### src/rtl/mem_pkg.sv
// mem_pkg: access-size decode, M-stage FSM states and lane helpers shared by
// mem_access_stage and load_aligner. Data-side helpers assume a 32-bit datapath.
package mem_pkg;

  localparam logic [2:0] F3_B  = 3'b000;
  localparam logic [2:0] F3_H  = 3'b001;
  localparam logic [2:0] F3_W  = 3'b010;
  localparam logic [2:0] F3_BU = 3'b100;
  localparam logic [2:0] F3_HU = 3'b101;

  typedef enum logic [1:0] {SZ_B, SZ_H, SZ_W} mem_size_t;

  typedef enum logic [1:0] {IDLE, REQ, WAIT, RESP} mem_state_t;

  // Unlisted encodings (011/110/111) fall through to word accesses.
  function automatic mem_size_t access_size(input logic [2:0] funct3);
    case (funct3)
      F3_B, F3_BU: return SZ_B;
      F3_H, F3_HU: return SZ_H;
      F3_W:        return SZ_W;
      default:     return SZ_W;
    endcase
  endfunction

  function automatic logic load_unsigned(input logic [2:0] funct3);
    return (funct3 == F3_BU) || (funct3 == F3_HU);
  endfunction

  function automatic logic [3:0] lane_be(input logic [2:0] funct3, input logic [1:0] addr_lo);
    case (access_size(funct3))
      SZ_B:    return 4'b0001 << addr_lo;
      SZ_H:    return 4'b0011 << {addr_lo[1], 1'b0};
      default: return 4'hF;
    endcase
  endfunction

  function automatic logic [31:0] lane_wdata(input logic [2:0] funct3, input logic [31:0] data);
    case (access_size(funct3))
      SZ_B:    return {4{data[7:0]}};
      SZ_H:    return {2{data[15:0]}};
      default: return data;
    endcase
  endfunction

  function automatic logic addr_misaligned(input logic [2:0] funct3, input logic [1:0] addr_lo);
    case (access_size(funct3))
      SZ_B:    return 1'b0;
      SZ_H:    return addr_lo[0];
      default: return addr_lo != 2'b00;
    endcase
  endfunction

endpackage

### src/rtl/load_aligner.sv
// load_aligner: picks the addressed byte/half out of a load word and
// sign- or zero-extends it to XLEN; words pass through unchanged.
module load_aligner
  import mem_pkg::*;
#(
  parameter int XLEN = 32
) (
  input  logic [XLEN-1:0] rdata,
  input  logic [1:0]      addr_lo,
  input  logic [2:0]      funct3,
  output logic [XLEN-1:0] data
);

  logic [7:0]  byte_v;
  logic [15:0] half_v;
  logic        ext_sign;

  // Lane select followed by size-dependent extension.
  always_comb begin
    case (addr_lo)
      2'd0:    byte_v = rdata[7:0];
      2'd1:    byte_v = rdata[15:8];
      2'd2:    byte_v = rdata[23:16];
      default: byte_v = rdata[31:24];
    endcase
    half_v   = addr_lo[1] ? rdata[31:16] : rdata[15:0];
    ext_sign = !load_unsigned(funct3);
    case (access_size(funct3))
      SZ_B:    data = {{(XLEN-8){ext_sign & byte_v[7]}}, byte_v};
      SZ_H:    data = {{(XLEN-16){ext_sign & half_v[15]}}, half_v};
      default: data = rdata;
    endcase
  end

endmodule

### src/rtl/mem_access_stage.sv
// mem_access_stage: M stage of the pipeline. Issues data-memory requests over
// a req/gnt + rvalid handshake, stalls upstream while an access is in flight,
// and drives the M/W pipeline register.
// Optional build macro: MEM_MISALIGN_TRAP_EN (misaligned H/W accesses trap
// instead of going to memory; adds the w_misalign port).
module mem_access_stage
  import mem_pkg::*;
#(
  parameter int XLEN   = 32,
  parameter int REG_AW = 5
) (
  input  logic              clk,
  input  logic              rst,
  input  logic              m_valid,
  input  logic              m_mem_rd,
  input  logic              m_mem_wr,
  input  logic [2:0]        m_funct3,
  input  logic [XLEN-1:0]   m_addr,
  input  logic [XLEN-1:0]   m_wdata,
  input  logic [REG_AW-1:0] m_rd,
  input  logic              m_reg_we,
  output logic              m_stall,
  output logic              dmem_req,
  output logic              dmem_we,
  output logic [XLEN-1:0]   dmem_addr,
  output logic [3:0]        dmem_be,
  output logic [XLEN-1:0]   dmem_wdata,
  input  logic              dmem_gnt,
  input  logic              dmem_rvalid,
  input  logic [XLEN-1:0]   dmem_rdata,
  output logic              w_valid,
  output logic [REG_AW-1:0] w_rd,
  output logic              w_reg_we,
  output logic [XLEN-1:0]   w_data
`ifdef MEM_MISALIGN_TRAP_EN
  ,
  output logic              w_misalign
`endif
);

  mem_state_t      state;
  logic [1:0]      req_lo;
  logic [2:0]      req_f3;
  logic [XLEN-1:0] load_data;
  logic [XLEN-1:0] aligned;
  logic            is_mem;
  logic            misalign;
  logic            start_access;

  load_aligner #(.XLEN(XLEN)) u_load_aligner (
    .rdata   (dmem_rdata),
    .addr_lo (req_lo),
    .funct3  (req_f3),
    .data    (aligned)
  );

  // Decode the instruction in M and derive the upstream stall.
  always_comb begin
    is_mem = m_mem_rd | m_mem_wr;
`ifdef MEM_MISALIGN_TRAP_EN
    misalign = (state == IDLE) & m_valid & is_mem & addr_misaligned(m_funct3, m_addr[1:0]);
`else
    misalign = 1'b0;
`endif
    start_access = (state == IDLE) & m_valid & is_mem & ~misalign;
    m_stall      = start_access | (state == REQ) | (state == WAIT);
  end

  // Access FSM with registered request fields held stable until grant.
  always_ff @(posedge clk) begin
    if (rst) begin
      state      <= IDLE;
      dmem_req   <= 1'b0;
      dmem_we    <= 1'b0;
      dmem_addr  <= '0;
      dmem_be    <= '0;
      dmem_wdata <= '0;
      req_lo     <= '0;
      req_f3     <= '0;
      load_data  <= '0;
    end else begin
      case (state)
        IDLE: if (start_access) begin
          state      <= REQ;
          dmem_req   <= 1'b1;
          dmem_we    <= m_mem_wr & ~m_mem_rd;
          dmem_addr  <= {m_addr[XLEN-1:2], 2'b00};
          dmem_be    <= lane_be(m_funct3, m_addr[1:0]);
          dmem_wdata <= lane_wdata(m_funct3, m_wdata);
          req_lo     <= m_addr[1:0];
          req_f3     <= m_funct3;
        end
        REQ: if (dmem_gnt) begin
          dmem_req <= 1'b0;
          state    <= dmem_we ? RESP : WAIT;
        end
        WAIT: if (dmem_rvalid) begin
          load_data <= aligned;
          state     <= RESP;
        end
        RESP:    state <= IDLE;
        default: state <= IDLE;
      endcase
    end
  end

  // M/W pipeline register: captures whenever M advances, else bubbles.
  always_ff @(posedge clk) begin
    if (rst) begin
      w_valid  <= 1'b0;
      w_rd     <= '0;
      w_reg_we <= 1'b0;
      w_data   <= '0;
`ifdef MEM_MISALIGN_TRAP_EN
      w_misalign <= 1'b0;
`endif
    end else if (m_valid && !m_stall) begin
      w_valid <= 1'b1;
      w_rd    <= m_rd;
      if (state == RESP) begin
        w_reg_we <= m_reg_we & ~dmem_we;
        w_data   <= dmem_we ? m_addr : load_data;
      end else begin
        w_reg_we <= m_reg_we & ~misalign;
        w_data   <= m_addr;
      end
`ifdef MEM_MISALIGN_TRAP_EN
      w_misalign <= misalign;
`endif
    end else begin
      w_valid <= 1'b0;
`ifdef MEM_MISALIGN_TRAP_EN
      w_misalign <= 1'b0;
`endif
    end
  end

endmodule

### config.mk
export PLATFORM = asap7
export DESIGN_NAME = mem_access_stage
export DESIGN_NICKNAME = d
export VERILOG_FILES = /design/src/rtl/mem_pkg.sv /design/src/rtl/load_aligner.sv /design/src/rtl/mem_access_stage.sv
export SDC_FILE = /design/constraint.sdc
export NUM_CORES = 1
export LEC_CHECK = 0
export CORE_ASPECT_RATIO = 1.25
export CORE_UTILIZATION = 50
export CORNER = BC
export DETAILED_ROUTE_END_ITERATION = 10
export DONT_BUFFER_PORTS = 1
export PLACE_DENSITY = 0.75
export SKIP_CTS_REPAIR_TIMING = 1
export SLEW_MARGIN = 20
export SYNTH_ARGS = -nofsm -noshare
export SYNTH_HDL_FRONTEND = slang
export SYNTH_SLANG_ARGS = --single-unit
### constraint.sdc
# times in ps, capacitances in fF
create_clock -name clk -period 200 [get_ports clk]
set_input_delay 20 -clock clk [delete_from_list [all_inputs] [get_ports clk]]
set_output_delay 20 -clock clk [all_outputs]
set_load 5 [all_outputs]
==> impl_metrics.py, run 1 <==
metrics = {
    "run_status": {
        "run_status": "finished, violations left",
        "violated_checks": "hold timing, setup timing",
    },
    "yosys": {
        "synth_seq_area_share": 0.393,
        "synthSimpleGateAreaFrac": 0.140,
        "synthXorXnorAreaFrac": 0,
        "synth_warnings": 1,
        "syn-instance-count": 860,
        "yosys_register_bits": 146,
        "synth_cell_type_count": 26,
        "post_synth.cell_area_avg_sq_um": 0.126,
        "post_synth_instance_area_sq_um": 108,
        "synth_compound_gate_area_share": 0.354,
        "synth_comb_area_leader": "compound AO/OA/AOI/OAI gates",
        "synth_adder_area_share": 0,
    },
    "clock_tree": {
        "tritoncts.num_buffers": 17,
        "ctsHtreeMaxLevel": 4,
        "path_clk_slew_ps": 13,
        "clock_tree.buffer_depth": 2,
        "clock_sinks": 146,
        "tritoncts": "built",
        "ctsRootBufferMaster": "BUFx4_ASAP7_75t_R",
        "insertion_delay_ps": 63,
    },
    "sta": {
        "skew_ps": 4.39,
        "final_cycle_share": 1.00,
        "grt_setup_unrepaired": "true",
        "fin_tns_setup_ps": -0.880,
        "fmax_mhz": 4980,
        "layout_min_cycle_time_ps": 201,
        "slew_viol_final": 0,
        "worst_hold_slack_ps": -30.1,
        "report.final.setup_viol": 1,
        "timing_worst_slew_pin_value_ps": 165,
        "relSlewSlack": 0.484,
        "finalHoldViolCount": 99,
        "timing.final.ws_setup_ps": -0.880,
    },
    "critical_path": {
        "critical_path_class": "flop to output port",
        "regToRegStartpoint": "state[1]$_SDFFE_PP0P_",
        "kind_of_start_point_of_the_critical_path": "flop",
        "cp_data_arrival_time_ps": 181,
        "worstPathRequired_ps": 180,
        "slowest_delay_ps": 51,
        "critical_path.cell_chain": "AND2x4 > AO21x2 > BUFx6f > INVx3",
        "critical_path.slowest_cell": "DFFHQNx2_ASAP7_75t_R",
        "worstSetupEndpointType": "output port",
        "timing.critical_path.from": "state[1]$_SDFFE_PP0P_",
        "crit_path_max_fanout": 6,
        "worst-path-buf-inv": 2,
        "critical-path-top-delay-family": "flip-flops",
    },
    "global_routing": {
        "largest_net_degree_at_the_start_of_global_routing": 76,
        "grt_remaining_overflow": 0,
        "grt_first_pass_wirelength_um": 3770,
        "number_of_global_route_vias_before_repair": 6918,
        "gr-usage-all-layers": 0.107,
    },
    "die": {
        "dieWidth_um": 15.2,
        "starting_density": 0.510,
        "core_area_sq_um": 213,
        "boundaryPins": 222,
        "die_h_um": 18.5,
        "dieArea_sq_um": 280,
        "placementRows": 60,
    },
    "placed_design": {
        "placement.io_buffers": 0,
        "dpl.hpwl_um": 1910,
        "global_placer_s_final_weighted_congestion": 0.600,
    },
    "detailed_routing": {
        "routed-via-count": 8616,
        "drc": 0,
        "final_antenna_net_count": 0,
        "drt_pre_antenna_iters": 4,
        "drt-initial-drc-count": 200,
        "vias_per_cell": 7.28,
        "routed_wl_um": 2750,
        "detail_route.wl_per_cell_um": 2.33,
    },
    "power_and_ir_drop": {
        "ir_drop_mv": 7.73,
        "power.leakage_nw": 79.0,
        "p_total_mw": 3.31,
        "power_density_nw_per_um2": 25000,
    },
    "finish": {
        "flow.area_growth_from_synthesis_pct": 22.1,
        "finalNetCount": 1162,
        "mostFrequentLayoutCell": "BUFx2_ASAP7_75t_R",
        "layout.cells.most_common_list": "197 x BUFx2_ASAP7_75t_R, 147 x INVx1_ASAP7_75t_R, 144 x DFFHQNx1_ASAP7_75t_R, 123 x OA211x2_ASAP7_75t_R, 79 x AO21x1_ASAP7_75t_R",
        "drive_gt1_frac": 0.436,
        "antenna_cells_inserted": 0,
    },
    "min_path": {
        "hold_path.class": "input port to flop",
        "hold_path.startpoint": "m_mem_rd",
    },
    "flow_run": {
        "max_cap_viol_count": 0,
    },
}
-- power breakdown --
part / internal, mW / switching (mW)
registers: 1.24 / 0.0512
logic: 0.363 / 0.470
clock network: 0.659 / 0.531
total: 2.26 / 1.05
-- cell families after synthesis --
group | after synthesis
DFF | 146
AOI/OAI and AO/OA | 319
and+or+nand+nor | 172
buffers and inverters | 222
other | 1
-- final timing paths --
kind	end	slack (ps)	depth (start not counted)
worst max-delay path	m_stall	-0.9	4
worst min-delay path	dmem_we$_SDFFE_PP0P_	-30	2
worst min register to register	dmem_wdata[17]$_SDFFE_PP0P_	40	1
worst max register to register	load_data[4]$_SDFFE_PP0P_	3	6
-- layout make-up --
type	instances	area [sq um]
clock buffer	20	4.27
clock inverter	12	2.19
fill	1050	80.2
inverter	148	6.50
multi-input combinational	491	53.8
sequential	146	42.6
tap	120	3.50
tie	2	0.0875
timing repair buffer	244	19.5
-- Yosys cell counts --
library cell	n	area (sq um)
AND2x2_ASAP7_75t_R	22	1.92
AND3x1_ASAP7_75t_R	6	0.525
AO21x1_ASAP7_75t_R	80	7.00
AO21x2_ASAP7_75t_R	1	0.102
AO221x1_ASAP7_75t_R	5	0.729
AO22x1_ASAP7_75t_R	3	0.394
AOI211x1_ASAP7_75t_R	36	6.30
AOI21x1_ASAP7_75t_R	15	1.75
AOI221x1_ASAP7_75t_R	18	3.67
AOI22x1_ASAP7_75t_R	5	0.729
BUFx2_ASAP7_75t_R	61	4.45
BUFx3_ASAP7_75t_R	9	0.787
BUFx4f_ASAP7_75t_R	2	0.233
BUFx6f_ASAP7_75t_R	2	0.292
DFFHQNx1_ASAP7_75t_R	146	42.6
INVx1_ASAP7_75t_R	148	6.47
NAND2x1_ASAP7_75t_R	77	6.74
NAND2x2_ASAP7_75t_R	2	0.292
NOR2x1_ASAP7_75t_R	34	2.97
OA211x2_ASAP7_75t_R	123	14.3
OA21x2_ASAP7_75t_R	31	3.16
OAI21x1_ASAP7_75t_R	1	0.117
OAI22x1_ASAP7_75t_R	1	0.146
OR2x2_ASAP7_75t_R	3	0.262
OR3x1_ASAP7_75t_R	28	2.45
TIELOx1_ASAP7_75t_R	1	0.0437
-- per-layer routing --
metal	global-route usage	vias to the layer above	wire, um
M1	-	3313	-
M2	0.214	4530	897
M3	0.201	627	1370
M4	0.0573	146	328
M5	0.0578	0	156
M6	0	0	0
M7	0	-	0
-- through the flow --
step | setup WS [ps] | utilization | instances | instance area [sq um]
final | -0.880 | 0.623 | 1183 | 132
after detailed placement | 7.95 | 0.520 | 948 | 111
after floorplan | 6.46 | - | 861 | 109
after global routing | -5.44 | 0.623 | 1183 | 132
after global placement | 10.1 | 0.520 | 948 | 111
after CTS | -20.2 | 0.551 | 980 | 117
-- sequential cells by signal, summed over array words and instances (netlist names), 2 cells and up --
signal and count:
w_data 32, dmem_addr 30, req_lo 2, req_f3 3
w_rd 5, load_data 32, dmem_wdata 32, state 2
dmem_be 4
Note: power is estimated with default switching activity, not from simulation.
==> inputs of run 2 (changes only) <==
- SYNTH_HIERARCHICAL: unset -> 1
- SYNTH_MINIMUM_KEEP_SIZE: unset -> 0
==> run 2 against run 1 <==
  * The flow finishes with violations (hold timing)
  * First-iteration DRC count up 76%
  * Non-clock buffer count rose by 11
  * Register-to-register slack about the same
  * Cell count is 5.4% higher
  * Final area up 2.7%
  * Sequential share of layout area decreased by 0.85 points
  * Clock power down 18%
  * Critical path depth increased by 3
  * Clock skew grew 0.72 ps
  * Combinational power rose by 10%
  * Critical endpoint is now dmem_wdata[31]$_SDFFE_PP0P_
  * Highest routed layer unchanged
==> impl_metrics.py, run 2 <==
metrics = {
    "yosys": {
        "synth_seq_area_share": 0.369,
        "post_synth_instance_area_sq_um": 115,
        "synth.top_cells.by_count": "146 x DFFHQNx1_ASAP7_75t_R, 133 x AO21x1_ASAP7_75t_R, 128 x INVx1_ASAP7_75t_R, 111 x OA211x2_ASAP7_75t_R, 79 x NAND2x1_ASAP7_75t_R",
        "post_synth.cell_area_avg_sq_um": 0.124,
        "synthTopCellsByArea": "DFFHQNx1_ASAP7_75t_R 37%, OA211x2_ASAP7_75t_R 11%, AO21x1_ASAP7_75t_R 10%, NAND2x1_ASAP7_75t_R 6.0%, INVx1_ASAP7_75t_R 4.8%",
        "synth_top_area_share": 0.369,
        "synth.largest_area_cell": "DFFHQNx1_ASAP7_75t_R",
        "synthArstFlopShare": 0,
        "synth_cell_type_count": 37,
        "yosysMostFrequentCell": "DFFHQNx1_ASAP7_75t_R",
        "syn-instance-count": 933,
        "synth_warnings": 33,
        "yosys_register_bits": 146,
        "synth_top_flop_cell": "DFFHQNx1_ASAP7_75t_R",
    },
    "placed_design": {
        "dpl.hpwl_um": 1900,
        "placement.io_buffers": 0,
        "instance_count_after_placement_with_tap_cells_included": 1000,
        "global_placer_s_final_weighted_congestion": 0.546,
        "post_dp_cell_area_sq_um": 115,
        "pre_cts_slack_ps": 10.2,
    },
    "detailed_routing": {
        "m4_length_um": 348,
        "routedLengthm2_um": 1000,
        "detail_route.wl_per_cell_um": 2.34,
        "drt-initial-drc-count": 351,
        "drt_pre_antenna_iters": 4,
        "drc": 0,
        "routed_wl_um": 2910,
        "vias_per_cell": 7.49,
        "routed-via-count": 9341,
        "final_antenna_net_count": 0,
        "wl_m3_um": 1410,
    },
    "sta": {
        "skew_ps": 5.11,
        "layout_min_cycle_time_ps": 198,
        "report.final.setup_viol": 0,
        "worst_hold_slack_ps": -34.2,
        "grt_setup_unrepaired": "true",
        "timing.final.ws_setup_ps": 2.44,
        "fin_tns_setup_ps": 0,
        "fmax_mhz": 5060,
        "timing_worst_slew_pin_value_ps": 126,
        "slew_viol_final": 0,
        "final_cycle_share": 0.988,
        "relSlewSlack": 0.607,
        "finalHoldViolCount": 102,
    },
    "min_path": {
        "hold_path.class": "input port to flop",
    },
    "power_and_ir_drop": {
        "ir_drop_mv": 7.53,
        "power.leakage_nw": 82.9,
        "power_density_nw_per_um2": 23300,
        "p_total_mw": 3.16,
    },
    "clock_tree": {
        "clock_tree.buffer_depth": 2,
        "ctsHtreeMaxLevel": 4,
        "clock_sinks": 146,
        "path_clk_slew_ps": 11,
        "insertion_delay_ps": 63,
        "ctsRootBufferMaster": "BUFx4_ASAP7_75t_R",
        "tritoncts.num_buffers": 17,
        "tritoncts": "built",
    },
    "critical_path": {
        "worstPathRequired_ps": 249,
        "critical_path_class": "flop to flop",
        "kind_of_start_point_of_the_critical_path": "flop",
        "worstSetupEndpointType": "flop",
        "cp_data_arrival_time_ps": 247,
        "crit_path_max_fanout": 12,
    },
    "die": {
        "die_h_um": 19.0,
        "core_area_sq_um": 227,
        "starting_density": 0.509,
        "dieArea_sq_um": 296,
        "boundaryPins": 222,
        "placementRows": 62,
        "dieWidth_um": 15.6,
    },
    "finish": {
        "postLayoutCellArea_sq_um": 136,
        "finalCoreUtilization": 0.599,
        "drive_gt1_frac": 0.450,
        "layout.cells.non_filler": 1247,
        "mostFrequentLayoutCell": "BUFx2_ASAP7_75t_R",
        "multiInputGateArea_sq_um": 59.4,
        "antenna_cells_inserted": 0,
        "finalNetCount": 1228,
        "flow.area_growth_from_synthesis_pct": 17.8,
        "fillCellCount": 1140,
        "layout.cells.most_common_list": "214 x BUFx2_ASAP7_75t_R, 144 x DFFHQNx1_ASAP7_75t_R, 133 x AO21x1_ASAP7_75t_R, 128 x INVx1_ASAP7_75t_R, 111 x OA211x2_ASAP7_75t_R",
        "area.sequential_sq_um": 42.6,
        "layout_top_registers": "dmem_wdata: 32 flops, load_data: 32 flops, w_data: 32 flops",
    },
    "global_routing": {
        "gr-usage-all-layers": 0.105,
        "grt_first_pass_wirelength_um": 4030,
        "grt_remaining_overflow": 0,
        "largest_net_degree_at_the_start_of_global_routing": 69,
        "number_of_global_route_vias_before_repair": 7538,
    },
    "run_status": {
        "run_status": "finished, violations left",
        "violated_checks": "hold timing",
    },
    "flow_run": {
        "max_cap_viol_count": 0,
    },
}
## run 2: cell count changes in the layout (fill, tap and decap cells not counted), sizes merged, moves of 8 or more
cell    previous run  this run
OA211            123       111
AOI211            36         2
AO221              5        31
NOR2              34        42
AO21              81       144
AND4               0        31
OR3               28         3
OR2                3        18
AOI21             15         1
BUF              264       281
INV              156       130
## run 2: layout make-up
class | instances | area share
sequential | 146 | 0.313
inverter | 130 | 0.0421
tie | 2 | 0.000643
timing repair buffer | 255 | 0.149
tap | 124 | 0.0266
multi-input combinational | 564 | 0.437
clock buffer | 26 | 0.0317
## run 2: per-layer routing
layer  share of wire  up-vias  track usage
M1                 -     3608            -
M2              0.34     4898        0.221
M3              0.48      680        0.198
M4              0.12      155       0.0557
M5             0.054        0       0.0451
M6                 0        0            0
M7                 0        -            0
## run 2: worst paths after layout
path,from,to,slack (ps),cells after the start
min,rst,dmem_be[1]$_SDFFE_PP0P_,-34,1
min reg2reg,dmem_be[1]$_SDFFE_PP0P_,dmem_be[1]$_SDFFE_PP0P_,42,1
max,state[0]$_SDFFE_PP0P_,dmem_wdata[31]$_SDFFE_PP0P_,2,7
max reg2reg,state[0]$_SDFFE_PP0P_,dmem_wdata[31]$_SDFFE_PP0P_,2,7
## run 2: kinds of logic after synthesis
| group | Yosys count | synth area share |
|---|---|---|
| simple gates | 203 | 0.161 |
| flops | 146 | 0.369 |
| other cells | 1 | 0.000379 |
| buf+inv | 223 | 0.119 |
| compound gates | 360 | 0.352 |
## run 2: worst max-delay path, cell delays in order, from the launching register on
cell	delay, ps
DFFHQNx2_ASAP7_75t_R	46
AND2x4_ASAP7_75t_R	20
BUFx3_ASAP7_75t_R	14
BUFx3_ASAP7_75t_R	13
NAND2x2_ASAP7_75t_R	24
BUFx3_ASAP7_75t_R	29
NOR2x1_ASAP7_75t_R	18
AOI221x1_ASAP7_75t_R	14
## run 2: report_power, final
part,switching [mW],internal [mW],total [mW]
Clock,0.401,0.573,0.974
Sequential,0.0417,1.23,1.27
Combinational,0.481,0.439,0.920
